File: src/rtl/tomasulo_instr_queue_pkg.sv
// Shared constants for the tomasulo front end: instruction width, issue
// width, queue sizing defaults and opcode encodings.
package tomasulo_instr_queue_pkg;

  localparam int INSTR_W     = 16;
  localparam int IQ_ISSUE_W  = 2;
  localparam int IQ_DEPTH    = 8;
  localparam int IQ_AF_LEVEL = 6;

  localparam int OPC_W = 4;

  localparam logic [OPC_W-1:0] OPC_NOP  = 4'h0;
  localparam logic [OPC_W-1:0] OPC_ADD  = 4'h1;
  localparam logic [OPC_W-1:0] OPC_SUB  = 4'h2;
  localparam logic [OPC_W-1:0] OPC_MUL  = 4'h3;
  localparam logic [OPC_W-1:0] OPC_DIV  = 4'h4;
  localparam logic [OPC_W-1:0] OPC_LD   = 4'h5;
  localparam logic [OPC_W-1:0] OPC_ST   = 4'h6;
  localparam logic [OPC_W-1:0] OPC_BR   = 4'h7;

  // Extracts the opcode field, which occupies the top bits of a word.
  function automatic logic [OPC_W-1:0] instr_opcode(input logic [INSTR_W-1:0] instr);
    return instr[INSTR_W-1 -: OPC_W];
  endfunction

endpackage

File: src/rtl/tomasulo_instr_queue_ring_mem.sv
// Ring storage for the instruction queue: one synchronous write port and
// ISSUE_W asynchronous read ports at consecutive addresses from rd_base.
module tomasulo_instr_queue_ring_mem #(
  parameter int DATA_W  = 16,
  parameter int DEPTH   = 8,
  parameter int ISSUE_W = 2
) (
  input  logic                        clock,
  input  logic                        wr_en,
  input  logic [$clog2(DEPTH)-1:0]    wr_addr,
  input  logic [DATA_W-1:0]           wr_data,
  input  logic [$clog2(DEPTH)-1:0]    rd_base,
  output logic [ISSUE_W*DATA_W-1:0]   rd_data
);

  localparam int AW = $clog2(DEPTH);

  logic [DATA_W-1:0] mem [DEPTH];

  // Storage is deliberately not reset; validity is tracked by the occupancy count.
  always_ff @(posedge clock) begin
    if (wr_en) mem[wr_addr] <= wr_data;
  end

  // Read addresses wrap naturally through the pointer width.
  for (genvar i = 0; i < ISSUE_W; i++) begin : g_rd
    assign rd_data[i*DATA_W +: DATA_W] = mem[rd_base + AW'(i)];
  end

endmodule

File: src/rtl/tomasulo_instr_queue.sv
// In-order instruction queue feeding the tomasulo issue stage: single-word
// push, 0..ISSUE_W pop per cycle, flush, occupancy flags and sticky errors.
module tomasulo_instr_queue
  import tomasulo_instr_queue_pkg::*;
#(
  parameter int DATA_W   = INSTR_W,
  parameter int DEPTH    = IQ_DEPTH,
  parameter int ISSUE_W  = IQ_ISSUE_W,
  parameter int AF_LEVEL = IQ_AF_LEVEL
) (
  input  logic                           clock,
  input  logic                           reset,
  input  logic                           flush,
  input  logic                           push_valid,
  input  logic [DATA_W-1:0]              push_data,
  output logic                           push_ready,
  input  logic [$clog2(ISSUE_W+1)-1:0]   pop_count,
  output logic [ISSUE_W*DATA_W-1:0]      head_data,
  output logic [ISSUE_W-1:0]             head_valid,
  output logic [$clog2(DEPTH+1)-1:0]     count,
  output logic                           full,
  output logic                           empty,
  output logic                           almost_full,
  output logic                           overflow,
  output logic                           underflow
);

  localparam int AW = $clog2(DEPTH);
  localparam int CW = $clog2(DEPTH+1);
  localparam int PW = $clog2(ISSUE_W+1);

  logic [AW-1:0]             rd_ptr, wr_ptr;
  logic [PW-1:0]             pop_clamped;
  logic [CW-1:0]             pop_req, pop_n;
  logic                      pop_err;
  logic                      push_acc;
  logic [ISSUE_W*DATA_W-1:0] rd_data;

  assign full        = (count == CW'(DEPTH));
  assign empty       = (count == '0);
  assign almost_full = (count >= CW'(AF_LEVEL));
  assign push_ready  = !full;
  assign push_acc    = push_valid && push_ready;

  // Clamp the pop request to ISSUE_W, then to the live entries; either clamp is an error.
  always_comb begin
    pop_clamped = (pop_count > PW'(ISSUE_W)) ? PW'(ISSUE_W) : pop_count;
    pop_req     = CW'(pop_clamped);
    pop_n       = (pop_req > count) ? count : pop_req;
    pop_err     = (pop_count > PW'(ISSUE_W)) || (pop_req > count);
  end

  // Pointer, occupancy and sticky-flag state; flush drops entries but keeps the flags.
  always_ff @(posedge clock) begin
    if (reset) begin
      rd_ptr    <= '0;
      wr_ptr    <= '0;
      count     <= '0;
      overflow  <= 1'b0;
      underflow <= 1'b0;
    end else if (flush) begin
      rd_ptr <= '0;
      wr_ptr <= '0;
      count  <= '0;
    end else begin
      if (push_acc) wr_ptr <= wr_ptr + AW'(1);
      rd_ptr <= rd_ptr + AW'(pop_n);
      count  <= count + CW'(push_acc) - pop_n;
      if (push_valid && full) overflow <= 1'b1;
      if (pop_err) underflow <= 1'b1;
    end
  end

  tomasulo_instr_queue_ring_mem #(
    .DATA_W  (DATA_W),
    .DEPTH   (DEPTH),
    .ISSUE_W (ISSUE_W)
  ) u_mem (
    .clock   (clock),
    .wr_en   (push_acc && !flush && !reset),
    .wr_addr (wr_ptr),
    .wr_data (push_data),
    .rd_base (rd_ptr),
    .rd_data (rd_data)
  );

  // Head slots in program order; slots beyond the occupancy drive zero.
  always_comb begin
    head_valid = '0;
    head_data  = '0;
    for (int i = 0; i < ISSUE_W; i++) begin
      if (CW'(i) < count) begin
        head_valid[i]                 = 1'b1;
        head_data[i*DATA_W +: DATA_W] = rd_data[i*DATA_W +: DATA_W];
      end
    end
  end

endmodule

File: config.mk
export PLATFORM = ihp-sg13g2
export DESIGN_NAME = tomasulo_instr_queue
export DESIGN_NICKNAME = d
export VERILOG_FILES = /design/src/rtl/tomasulo_instr_queue_pkg.sv /design/src/rtl/tomasulo_instr_queue_ring_mem.sv /design/src/rtl/tomasulo_instr_queue.sv
export SDC_FILE = /design/constraint.sdc
export NUM_CORES = 1
export LEC_CHECK = 0
export BUFFER_PORTS_ARGS = -buffer_cell sg13g2_buf_2
export CAP_MARGIN = 20
export CORE_UTILIZATION = 54
export DETAILED_ROUTE_END_ITERATION = 16
export HOLD_SLACK_MARGIN = 0.05
export PLACE_DENSITY = 0.84
export SLEW_MARGIN = 20
export SYNTH_ARGS = -nofsm -noshare
export SYNTH_HDL_FRONTEND = slang
export SYNTH_HIERARCHICAL = 1
export SYNTH_SLANG_ARGS = --single-unit
File: constraint.sdc
create_clock -name clock -period 1.35 [get_ports clock]
set_clock_uncertainty 0.05 [all_clocks]
set_input_delay 0.0675 -clock clock [delete_from_list [all_inputs] [get_ports clock]]
set_output_delay 0.0675 -clock clock [all_outputs]
set_load 0.01 [all_outputs]
==> results_tabular.tex, run 1 <==
\begin{tabular}{lr}
\hline
Metric & Value \\
\hline
\multicolumn{2}{l}{\textbf{Outcome}} \\
\quad Run status & complete, but fails checks \\
\quad Failing checks & max-fanout violations, negative setup slack \\
\multicolumn{2}{l}{\textbf{Finish}} \\
\quad Post-layout nets & 958 \\
\quad Proportion of layout cells with a drive suffix above 1 & 0.2632 \\
\quad Number of inserted filler cells in the final layout & 862 \\
\quad Diodes inserted & 0 \\
\quad Final non-filler cell area & 19030 µm² \\
\quad Synthesis-to-layout area growth & 34.34\% \\
\multicolumn{2}{l}{\textbf{Floorplan}} \\
\quad Initial core utilization & 0.5533 \\
\quad Die Y & roughly 200 µm \\
\quad Tap cells & 0 \\
\quad Die Footprint & 38800 µm² \\
\quad Floorplan die width & slightly below 200 µm \\
\quad Number of rows in the core area & 42 \\
\quad Num ports & 66 \\
\quad Area of the core & 25600 µm² \\
\multicolumn{2}{l}{\textbf{Worst setup path}} \\
\quad Start-to-end type of the worst setup path & reg2out \\
\quad Critical Path RT & 1.23 ns \\
\quad R2R setup slack & -0.17 ns \\
\quad Arrival time at the worst endpoint & 1.57 ns \\
\quad Kind of start point of the critical path & flip-flop \\
\quad CP Max Fanout & 7 \\
\quad Crit path capture type & primary output \\
\multicolumn{2}{l}{\textbf{Clock network}} \\
\quad CTS root buf & sg13g2\_buf\_8 \\
\quad \# H-tree levels & 5 \\
\quad Number of sinks handled by clock tree synthesis & 140 \\
\quad Total clock buffers created by CTS & 49 \\
\quad CTS Buffer Depth & 3 \\
\quad Clock transition at the registers of the reported paths & 0.02 ns \\
\quad Clock latency at the later pin of the worst-skew pair & 0.38 ns \\
\quad CTS tree & done \\
\multicolumn{2}{l}{\textbf{STA}} \\
\quad Final period util & 1.248 \\
\quad Transition at the pin with the smallest max-transition slack & 0.2407 ns \\
\quad Hold Vio Cnt, Final & 0 \\
\quad Max-Slew Margin vs Limit & 0.9040 \\
\quad Maximum frequency from static timing analysis & 593.3 MHz \\
\quad Setup slack of the critical path after layout & -0.3354 ns \\
\quad Final-report max-slew violation count & 0 \\
\quad Final count of negative-setup-slack endpoints & roughly 150 \\
\quad Number of max-fanout violations in the final report & 1 \\
\quad Setup repair after global routing missed its margin & yes \\
\quad Time the worst path needs with I/O delays and setup & 1.685 ns \\
\quad Setup\_tns & -13.72 ns \\
\multicolumn{2}{l}{\textbf{Hold path}} \\
\quad Tightest Hold Check Type & in2reg \\
\multicolumn{2}{l}{\textbf{Power}} \\
\quad Total Power & 0.01240 W \\
\quad Power per cell area & 651.4 nW/µm² \\
\quad Largest voltage drop on the vdd net & 0.006198 V \\
\quad Leakage power total & 625.0 nW \\
\multicolumn{2}{l}{\textbf{Route}} \\
\quad Wire per inst & 36.92 µm \\
\quad Vias/cell & 6.829 \\
\quad Post-route antenna net violation count & 0 \\
\quad DRC Markers & 0 \\
\quad Detailed router's first-iteration violation count & 718 \\
\quad WL final & 34.92 mm \\
\quad TritonRoute pass-1 iters & 5 \\
\quad Number of vias after detailed routing & 6460 \\
\multicolumn{2}{l}{\textbf{Global routing}} \\
\quad GR Overflow Total & 0 \\
\quad Antenna violations before repair & 0 \\
\quad Number of global-route vias before repair & between 5000 and 6000 \\
\quad Maximum number of pins on one net before global-route repair & 17 \\
\quad Overall global routing resource usage & 0.1009 \\
\quad Wire length of the first global-routing pass & 44.40 mm \\
\multicolumn{2}{l}{\textbf{Synthesis}} \\
\quad Synthesized instance count & 608 \\
\quad Warning count from the yosys run & 4 \\
\quad Most instantiated cells after synthesis & sg13g2\_mux2\_1 (172), sg13g2\_dfrbpq\_1 (140), sg13g2\_nor2b\_1 (49) \\
\quad Ys flop type & sg13g2\_dfrbpq\_1 \\
\quad Cell area after synthesis & 14170 µm² \\
\quad Post-synth top area cell & sg13g2\_dfrbpq\_1 \\
\quad Number of flip-flops and latches in the synthesized netlist & 140 \\
\quad Unique masters post-synth & 31 \\
\quad Most frequently used cell type in the post-synthesis netlist & sg13g2\_mux2\_1 \\
\quad Top-area cell type share of the netlist area & 0.4841 \\
\quad Mapped Avg Cell Area & 23.30 µm² \\
\quad Post-synthesis sequential area ratio & 0.4841 \\
\quad Leading post-synthesis cells by cell area & sg13g2\_dfrbpq\_1 (48\%), sg13g2\_mux2\_1 (22\%), sg13g2\_mux4\_1 (10\%) \\
\multicolumn{2}{l}{\textbf{Placement}} \\
\quad Detail Placement HPWL & 19.18 mm \\
\quad Buffers on Ports & 65 \\
\quad Placed Area & 15740 µm² \\
\quad Worst setup timing slack at the placement stage & -0.03859 ns \\
\quad Placer's final routability congestion estimate & 0.4642 \\
\multicolumn{2}{l}{\textbf{Job}} \\
\quad MaxCap Viol Count & 0 \\
\hline
\end{tabular}
## per-stage QoR
step	std cells	hold slack [ns]	utilization
finish	946	0.1281	0.7433
global route	946	0.07501	0.7433
CTS	920	0.1080	0.7123
detailed placement	828	0.1497	0.6149
global placement	828	0.1427	0.6149
floorplan	746	0.07022	-
## final cells by class
cell class                 count  area, µm²  share of cell area
multi-input combinational    398       6537              0.3435
timing repair buffer         200       2985              0.1568
clock buffer                  49       1504             0.07904
clock inverter                12      65.32            0.003432
inverter                       7      56.25            0.002955
tie                          140       1016             0.05339
sequential                   140       6868              0.3609
## sequential cells by signal, indices dropped and copies added (netlist names)
register and flops:
u_mem/mem 128, rd_ptr 3, wr_ptr 3, count 4, underflow 1, overflow 1
## power breakdown
| part | switching, W | internal, W |
|---|---|---|
| registers | 0.000151 | 0.00594 |
| logic | 0.000433 | 0.000706 |
| clock network | 0.00163 | 0.00354 |
## placed cells by master (no fill, tap or decap), types with 3 or more instances in the layout
master and instances:
sg13g2_buf_16 29, sg13g2_nor2b_1 27, sg13g2_xor2_1 5, sg13g2_inv_1 17, sg13g2_nor2_2 12, sg13g2_a21oi_2 10
sg13g2_dlygate4sd3_1 21, sg13g2_a22oi_1 15, sg13g2_nor2b_2 23, sg13g2_dfrbpq_2 5, sg13g2_buf_8 71, sg13g2_tiehi 140
sg13g2_buf_2 77, sg13g2_dfrbpq_1 135, sg13g2_nand3_1 3, sg13g2_nand2b_2 3, sg13g2_buf_4 12, sg13g2_o21ai_1 20
sg13g2_a21oi_1 18, sg13g2_nand2_1 8, sg13g2_mux4_1 39, sg13g2_mux2_1 172, sg13g2_nor2_1 19, sg13g2_nand2b_1 6
sg13g2_buf_1 39, sg13g2_xnor2_1 4
## what timing repair did
action,in CTS,in global routing
gates resized for setup,80,86
pin swaps,5,14
hold buffers,21,0
endpoints found under the hold margin,136,0
setup buffers,10,27
setup endpoints to repair,153,116
## worst max-delay path: stages, from the launching register on
cell and delay (ns):
sg13g2_dfrbpq_2 0.20, sg13g2_buf_8 0.10, sg13g2_buf_8 0.08, sg13g2_nor2b_2 0.13, sg13g2_buf_8 0.12, sg13g2_a22oi_1 0.06
sg13g2_o21ai_1 0.08, sg13g2_mux2_1 0.16, sg13g2_nor2b_2 0.13, sg13g2_buf_2 0.11
## layer usage
layer	wire length, µm	track usage
Metal5	17	0
Metal2	18530	0.2711
Metal3	13450	0.1432
Metal4	2926	0.003886
## path summary, 6_finish.rpt
| check | startpoint | to | depth (start not counted) |
|---|---|---|---|
| worst max-delay path | rd_ptr[1] | head_data[29] | 9 |
| worst min-delay path | reset | underflow | 3 |
| worst max register to register | count[1] | u_mem/mem[2][11] | 10 |
| worst min register to register | overflow | overflow | 2 |
## cell families (layout without fill, tap and decap cells)
| family | Yosys count | count (layout) | share of synthesized area |
|---|---|---|---|
| XOR/XNOR | 9 | 9 | 0.009222 |
| AO/OA/AOI/OAI | 65 | 65 | 0.04440 |
| AND/OR/NAND/NOR | 113 | 113 | 0.06929 |
| flip-flops | 140 | 140 | 0.4841 |
| other | 2 | 140 | 0.001025 |
| buffers and inverters | 68 | 268 | 0.06673 |
| multiplexers | 211 | 211 | 0.3252 |
No activity file was read; power rests on OpenSTA's default activity.
==> run 2: changes to the inputs <==
--- a/config.mk
+++ b/config.mk
@@ -5,12 +5,13 @@
 export SDC_FILE = /design/constraint.sdc
 export NUM_CORES = 1
 export LEC_CHECK = 0
+export ABC_AREA = 1
 export BUFFER_PORTS_ARGS = -buffer_cell sg13g2_buf_2
 export CAP_MARGIN = 20
-export CORE_UTILIZATION = 54
+export CORE_UTILIZATION = 55
 export DETAILED_ROUTE_END_ITERATION = 16
 export HOLD_SLACK_MARGIN = 0.05
-export PLACE_DENSITY = 0.84
+export PLACE_DENSITY = 0.85
 export SLEW_MARGIN = 20
 export SYNTH_ARGS = -nofsm -noshare
 export SYNTH_HDL_FRONTEND = slang
==> results_tabular.tex, run 2 <==
\begin{tabular}{lr}
\hline
Metric & Value \\
\hline
\multicolumn{2}{l}{\textbf{Worst setup path}} \\
\quad Critical Path RT & 1.23 ns \\
\quad Largest delay contributor family on the critical path & buffers and inverters \\
\quad Cell chain of the critical path & buf\_1 -> nand2\_2 -> xnor2\_1 -> buf\_2 -> buf\_8 -> nor3\_2 -> nor2\_2 -> nor2b\_2 -> buf\_2 \\
\quad Start-to-end type of the worst setup path & reg2out \\
\quad Crit path capture type & primary output \\
\quad Number of buffer and inverter stages on the critical path & 4 \\
\quad Critical path's most frequent cell & sg13g2\_buf\_2 \\
\quad Kind of start point of the critical path & flip-flop \\
\quad Crit path max-delay cell type & sg13g2\_dfrbpq\_2 \\
\quad CP Max Fanout & 8 \\
\quad Arrival time at the worst endpoint & around 1.6 ns \\
\quad Crit path largest cell delay & between 0.2 and 0.25 ns \\
\multicolumn{2}{l}{\textbf{STA}} \\
\quad Setup repair after global routing missed its margin & yes \\
\quad Transition at the pin with the smallest max-transition slack & 0.2554 ns \\
\quad Number of max-fanout violations in the final report & 1 \\
\quad Hold Vio Cnt, Final & 0 \\
\quad Final count of negative-setup-slack endpoints & 38 \\
\quad Setup slack of the critical path after layout & -0.3597 ns \\
\quad Maximum frequency from static timing analysis & around 600 MHz \\
\quad Max-Slew Margin vs Limit & 0.8981 \\
\quad Final period util & 1.266 \\
\quad Setup\_tns & -9.995 ns \\
\quad Final-report max-slew violation count & 0 \\
\quad Time the worst path needs with I/O delays and setup & 1.710 ns \\
\multicolumn{2}{l}{\textbf{Outcome}} \\
\quad Failing checks & max-fanout violations, negative setup slack \\
\quad Run status & complete, but fails checks \\
\multicolumn{2}{l}{\textbf{Power}} \\
\quad Largest voltage drop on the vdd net & between 0.015 and 0.02 V \\
\quad Total Power & 0.01332 W \\
\quad Leakage power total & 546.3 nW \\
\quad Power per cell area & 662.1 nW/µm² \\
\multicolumn{2}{l}{\textbf{Placement}} \\
\quad Worst setup timing slack at the placement stage & -0.004327 ns \\
\quad Buffers on Ports & 65 \\
\quad Placer's final routability congestion estimate & 0.4781 \\
\quad Detail Placement HPWL & 24.94 mm \\
\quad Number of placed instances, taps included & 1346 \\
\multicolumn{2}{l}{\textbf{Route}} \\
\quad Post-route antenna net violation count & 0 \\
\quad Wire per inst & 27.92 µm \\
\quad Amount of wire on Metal4 after detailed routing & about 6 mm \\
\quad Detailed router's first-iteration violation count & 976 \\
\quad Total length of routed Metal3 wires & 15.48 mm \\
\quad DRC Markers & 0 \\
\quad TritonRoute pass-1 iters & 5 \\
\quad Vias/cell & approximately 6.4 \\
\quad Number of vias after detailed routing & between 9000 and 10000 \\
\quad DRT Metal2 WL & 19.11 mm \\
\quad WL final & 40.87 mm \\
\multicolumn{2}{l}{\textbf{Finish}} \\
\quad Number of flip-flops under the largest register name & 128 \\
\quad Commonest non-fill, non-tap cells in the layout & sg13g2\_nand2\_1 (347), sg13g2\_tiehi (140), sg13g2\_dfrbpq\_1 (134) \\
\quad Largest Register & u\_mem/mem \\
\quad Number of inserted filler cells in the final layout & 924 \\
\quad Leading cell type in the layout, fill and taps excluded & sg13g2\_nand2\_1 \\
\quad Share of the core filled with cells in the final layout & 0.7809 \\
\quad Synthesis-to-layout area growth & 38.19\% \\
\quad Diodes inserted & 0 \\
\quad Largest registers in the final layout & u\_mem/mem: 128 flops, count: 4 flops \\
\quad Count of placed standard cells in the final layout, fillers left out & 1464 \\
\quad Proportion of layout cells with a drive suffix above 1 & 0.2452 \\
\quad Post-layout nets & around 1500 \\
\multicolumn{2}{l}{\textbf{Synthesis}} \\
\quad Post-synth top area cell & sg13g2\_dfrbpq\_1 \\
\quad Most frequently used cell type in the post-synthesis netlist & sg13g2\_nand2\_1 \\
\quad Most instantiated cells after synthesis & sg13g2\_nand2\_1 (380), sg13g2\_dfrbpq\_1 (140), sg13g2\_o21ai\_1 (125) \\
\quad Mapped Avg Cell Area & between 10 and 15 µm² \\
\quad Cell area after synthesis & 14560 µm² \\
\quad Ys flop type & sg13g2\_dfrbpq\_1 \\
\quad Unique masters post-synth & 25 \\
\quad Warning count from the yosys run & 4 \\
\quad Post-synthesis sequential area ratio & 0.4712 \\
\quad Number of flip-flops and latches in the synthesized netlist & 140 \\
\quad Leading post-synthesis cells by cell area & sg13g2\_dfrbpq\_1 (47\%), sg13g2\_nand2\_1 (19\%), sg13g2\_o21ai\_1 (7.8\%) \\
\quad Top-area cell type share of the netlist area & 0.4712 \\
\quad Synthesized instance count & 1081 \\
\multicolumn{2}{l}{\textbf{Floorplan}} \\
\quad Num ports & between 60 and 70 \\
\quad Die Footprint & 39080 µm² \\
\quad Die Y & slightly below 200 µm \\
\quad Floorplan die width & 197.7 µm \\
\quad Area of the core & 25760 µm² \\
\quad Tap cells & 0 \\
\quad Number of rows in the core area & 42 \\
\quad Initial core utilization & 0.5651 \\
\multicolumn{2}{l}{\textbf{Clock network}} \\
\quad Total clock buffers created by CTS & 49 \\
\quad Number of sinks handled by clock tree synthesis & 140 \\
\quad CTS root buf & sg13g2\_buf\_8 \\
\quad Clock transition at the registers of the reported paths & 0.03 ns \\
\quad Clock latency at the later pin of the worst-skew pair & 0.37 ns \\
\quad CTS Buffer Depth & 3 \\
\quad \# H-tree levels & 5 \\
\quad CTS tree & done \\
\multicolumn{2}{l}{\textbf{Global routing}} \\
\quad GR Overflow Total & 0 \\
\quad Overall global routing resource usage & 0.1220 \\
\quad Number of global-route vias before repair & 8150 \\
\quad Wire length of the first global-routing pass & 55.66 mm \\
\quad Antenna violations before repair & 0 \\
\quad Maximum number of pins on one net before global-route repair & 17 \\
\multicolumn{2}{l}{\textbf{Job}} \\
\quad MaxCap Viol Count & 0 \\
\multicolumn{2}{l}{\textbf{Hold path}} \\
\quad Tightest Hold Check Type & in2reg \\
\hline
\end{tabular}
run 2: cell types whose count changed after synthesis, sizes merged, moves of 14 or more:
cell	previous run	this run
nor3	4	42
mux2	172	0
nor2b	50	67
o21ai	20	125
nand3	3	79
nor2	31	79
inv	7	46
a21oi	28	42
nand2	10	389
a22oi	15	1
mux4	39	0
run 2: tightest hold or removal path: stages:
cell and delay [ns]:
sg13g2_buf_2 0.08, sg13g2_nor2_1 0.09, sg13g2_nor2_1 0.09, sg13g2_nor2_1 0.06, sg13g2_xor2_1 0.08, sg13g2_nor2_1 0.03
run 2: metal layers:
layer | GRT usage | share of wire | up-vias
Metal3 | 0.1725 | 0.38 | 892
Metal1 | - | - | 4217
Metal2 | 0.3184 | 0.47 | 4172
Metal5 | 0 | 0.0032 | -
Metal4 | 0.01497 | 0.15 | 27
run 2: where the power goes:
part / switching (W) / internal, W
combinational: 0.00109 / 0.000909
clock: 0.00159 / 0.00354
sequential: 0.000188 / 0.00600
run 2: path summary, 6_finish.rpt:
kind / from / end / slack (ns) / cells after the start
worst min-delay path: pop_count[1] / count[2] / 0.12 / 6
worst min register to register: u_mem/mem[2][9] / u_mem/mem[2][9] / 0.25 / 2
worst max register to register: count[2] / rd_ptr[2] / -0.08 / 10
worst max-delay path: rd_ptr[1] / head_data[17] / -0.36 / 9
run 2: per-stage QoR:
| stage | hold slack [ns] | instance area, µm² |
|---|---|---|
| 6_report | 0.1239 | 20110 |
| 5_1_grt | 0.1317 | 20110 |
| 4_1_cts | 0.06031 | 19460 |
| 3_5_place_dp | 0.1748 | 16880 |
| 3_3_place_gp | 0.1680 | 16880 |
| 2_1_floorplan | 0.09132 | 15560 |
run 2: cells by family (layout without fill, tap and decap cells):
group | after synthesis | after routing | synth area share
buffers and inverters | 109 | 354 | 0.05809
XOR/XNOR | 2 | 2 | 0.001995
AND/OR/NAND/NOR | 660 | 660 | 0.3625
other | 2 | 140 | 0.0009973
flip-flops | 140 | 140 | 0.4712
AO/OA/AOI/OAI | 168 | 168 | 0.1052
run 2: timing repair:
item | in CTS | in global routing
endpoints found under the setup margin | 35 | 152
setup buffers | 13 | 22
pin swaps | 32 | 33
gates resized for setup | 108 | 94
hold endpoints to repair | 136 | 0
hold buffers | 23 | 0
cloned | 0 | 0
run 2: cell type report:
type                    count  area [µm²]  share of cell area
repair buffers            247        3104              0.1543
flip-flops and latches    140        6869              0.3415
inverters                  46       274.0             0.01362
multi-input cells         830        7281              0.3620
clock inverters            12       65.32            0.003247
clock buffers              49        1504             0.07478
tie cells                 140        1016             0.05051
==> run 3: changes to the inputs <==
--- a/config.mk
+++ b/config.mk
@@ -8,9 +8,9 @@
 export ABC_AREA = 1
 export BUFFER_PORTS_ARGS = -buffer_cell sg13g2_buf_2
 export CAP_MARGIN = 20
+export CORE_ASPECT_RATIO = 1.4
 export CORE_UTILIZATION = 55
 export DETAILED_ROUTE_END_ITERATION = 16
-export HOLD_SLACK_MARGIN = 0.05
 export PLACE_DENSITY = 0.85
 export SLEW_MARGIN = 20
 export SYNTH_ARGS = -nofsm -noshare
==> results_tabular.tex, run 3 (synthesis results as in run 2) <==
\begin{tabular}{lr}
\hline
Metric & Value \\
\hline
\multicolumn{2}{l}{\textbf{Outcome}} \\
\quad Run status & complete, but fails checks \\
\quad Failing checks & max-fanout violations, negative setup slack \\
\multicolumn{2}{l}{\textbf{Floorplan}} \\
\quad Tap cells & 0 \\
\quad Initial core utilization & 0.5629 \\
\quad Num ports & 66 \\
\quad Die Y & 227.5 µm \\
\quad Area of the core & 25860 µm² \\
\quad Number of rows in the core area & 50 \\
\quad Floorplan die width & 172.5 µm \\
\quad Die Footprint & $\sim$39000 µm² \\
\multicolumn{2}{l}{\textbf{Worst setup path}} \\
\quad Crit path max-delay cell type & sg13g2\_dfrbpq\_2 \\
\quad Crit path capture type & primary output \\
\quad Cell chain of the critical path & nand2\_2 -> buf\_1 -> xnor2\_1 -> buf\_2 -> buf\_8 -> nor3\_2 -> nor2\_1 -> nor2b\_1 -> buf\_2 \\
\quad Crit path largest cell delay & between 0.2 and 0.3 ns \\
\quad Start-to-end type of the worst setup path & reg2out \\
\quad Kind of start point of the critical path & flip-flop \\
\quad Arrival time at the worst endpoint & roughly 1.6 ns \\
\quad Number of buffer and inverter stages on the critical path & 4 \\
\quad Critical Path RT & approximately 1.2 ns \\
\quad CP Max Fanout & 7 \\
\quad Critical path's most frequent cell & sg13g2\_buf\_2 \\
\quad Largest delay contributor family on the critical path & buffers and inverters \\
\multicolumn{2}{l}{\textbf{Finish}} \\
\quad Proportion of layout cells with a drive suffix above 1 & 0.2922 \\
\quad Diodes inserted & 0 \\
\quad Largest Register & u\_mem/mem \\
\quad Number of inserted filler cells in the final layout & 800 \\
\quad Number of flip-flops under the largest register name & around 130 \\
\quad Leading cell type in the layout, fill and taps excluded & sg13g2\_nand2\_1 \\
\quad Largest registers in the final layout & u\_mem/mem: 128 flops, count: 4 flops \\
\quad Count of placed standard cells in the final layout, fillers left out & 1475 \\
\quad Commonest non-fill, non-tap cells in the layout & sg13g2\_nand2\_1 (308), sg13g2\_tiehi (140), sg13g2\_dfrbpq\_1 (133) \\
\quad Synthesis-to-layout area growth & 44.07\% \\
\quad Post-layout nets & 1487 \\
\multicolumn{2}{l}{\textbf{STA}} \\
\quad Final period util & 1.302 \\
\quad Final-report max-slew violation count & 0 \\
\quad Final count of negative-setup-slack endpoints & 52 \\
\quad Setup slack of the critical path after layout & -0.4073 ns \\
\quad Number of max-fanout violations in the final report & 1 \\
\quad Hold Vio Cnt, Final & 0 \\
\quad Time the worst path needs with I/O delays and setup & 1.757 ns \\
\quad Maximum frequency from static timing analysis & approximately 570 MHz \\
\quad Setup\_tns & -11.07 ns \\
\quad Setup repair after global routing missed its margin & yes \\
\quad Max-Slew Margin vs Limit & 0.8785 \\
\quad Transition at the pin with the smallest max-transition slack & 0.3047 ns \\
\multicolumn{2}{l}{\textbf{Route}} \\
\quad WL final & 50.42 mm \\
\quad Number of vias after detailed routing & 10260 \\
\quad Detailed router's first-iteration violation count & 1314 \\
\quad Post-route antenna net violation count & 0 \\
\quad TritonRoute pass-1 iters & 5 \\
\quad Wire per inst & 34.18 µm \\
\quad DRC Markers & 0 \\
\quad Vias/cell & 6.956 \\
\multicolumn{2}{l}{\textbf{Power}} \\
\quad Net Sw Frac & 0.2284 \\
\quad Net load switching power & 0.003152 W \\
\quad Internal power contribution & roughly 0.011 W \\
\quad Fraction of power consumed by the clock network & 0.379 \\
\quad Leakage power total & between 500 and 600 nW \\
\quad Power per cell area & 658.2 nW/µm² \\
\quad Sequential power share & 0.450 \\
\quad Largest voltage drop on the vdd net & 0.01811 V \\
\quad Combinational cell fraction of total power & 0.170 \\
\multicolumn{2}{l}{\textbf{Placement}} \\
\quad Number of placed instances, taps included & 1345 \\
\quad Placer's final routability congestion estimate & a little under 0.5 \\
\quad Buffers on Ports & 65 \\
\quad Detail Placement HPWL & 24.12 mm \\
\multicolumn{2}{l}{\textbf{Clock network}} \\
\quad Number of sinks handled by clock tree synthesis & 140 \\
\quad Clock transition at the registers of the reported paths & 0.03 ns \\
\quad Clock latency at the later pin of the worst-skew pair & around 0.38 ns \\
\quad \# H-tree levels & 5 \\
\quad CTS root buf & sg13g2\_buf\_8 \\
\quad CTS Buffer Depth & 3 \\
\quad Total clock buffers created by CTS & 49 \\
\quad CTS tree & done \\
\multicolumn{2}{l}{\textbf{Hold path}} \\
\quad Tightest Hold Check Type & in2reg \\
\multicolumn{2}{l}{\textbf{Global routing}} \\
\quad GR Util Metal4 & 0.03336 \\
\quad Global-route Metal3 utilization & 0.1835 \\
\quad Antenna violations before repair & 0 \\
\quad Metal2 usage in global routing & 0.3574 \\
\quad Wire length of the first global-routing pass & 61.47 mm \\
\quad Maximum number of pins on one net before global-route repair & 17 \\
\quad Number of global-route vias before repair & 8752 \\
\quad Layer carrying the most global-route usage & Metal2 \\
\quad Overall global routing resource usage & 0.1386 \\
\quad GR Overflow Total & 0 \\
\multicolumn{2}{l}{\textbf{Job}} \\
\quad MaxCap Viol Count & 0 \\
\hline
\end{tabular}
==> run 3: cell count changes in the layout (fill, tap and decap cells not counted), sizes merged <==
| cell | delta |
|---|---|
| dlygate4sd3 | -5 |
| buf | +16 |
==> run 3: what timing repair did <==
action,in CTS,in global routing
setup endpoints to repair,37,146
gates resized for setup,149,176
hold endpoints to repair,109,0
hold buffers,18,0
setup buffers,29,30
pin swaps,30,45
==> run 3: routing by layer <==
| layer | routed length, µm | vias to the layer above |
|---|---|---|
| Metal1 | - | 4243 |
| Metal2 | 21470 | 4683 |
| Metal3 | 17810 | 1284 |
| Metal4 | 10840 | 50 |
| Metal5 | 299 | - |
==> run 3: power groups by stage <==
stage               Combinational, W  Sequential [W]  Clock [W]
global route                 0.00248         0.00623    0.00542
finish                       0.00235         0.00622    0.00524
global placement             0.00149         0.00619          0
floorplan                   0.000982         0.00615          0
detailed placement           0.00153         0.00620          0
CTS                          0.00184         0.00616    0.00507
==> run 3: area by class of cell <==
class | count | area (µm²) | area share
clock buffer | 49 | 1504 | 0.07173
clock inverter | 12 | 65.32 | 0.003115
inverter | 46 | 283.0 | 0.01350
multi-input combinational | 830 | 7463 | 0.3559
sequential | 140 | 6871 | 0.3277
tie | 140 | 1016 | 0.04846
timing repair buffer | 258 | 3767 | 0.1796
==> run 3: final timing paths <==
check | startpoint | endpoint | slack [ns] | cells past startpoint
setup / recovery | rd_ptr[1] | head_data[26] | -0.41 | 9
hold / removal | push_data[10] | u_mem/mem[2][10] | 0.02 | 3
setup reg to reg | count[1] | u_mem/mem[1][2] | -0.06 | 11
hold reg to reg | overflow | overflow | 0.25 | 2
==> run 3: tightest hold or removal path: cells and delay by family <==
family | cells | cell delay [ns]
AOI/OAI and AO/OA | 1 | 0.10
buffers and inverters | 2 | 0.24
==> run 3: metrics by stage <==
step	utilization	power [W]	setup slack, ns	hold slack (ns)	instance area [µm²]
after floorplan	-	0.007130	0.09378	0.09132	15560
after global placement	0.6523	0.007683	-0.01233	0.1696	16860
after detailed placement	0.6523	0.007725	-0.03575	0.1743	16860
after CTS	0.7667	0.01307	-0.2455	0.009372	19820
after global routing	0.8110	0.01413	-0.4935	0.002726	20970
final	0.8110	0.01380	-0.4073	0.01766	20970
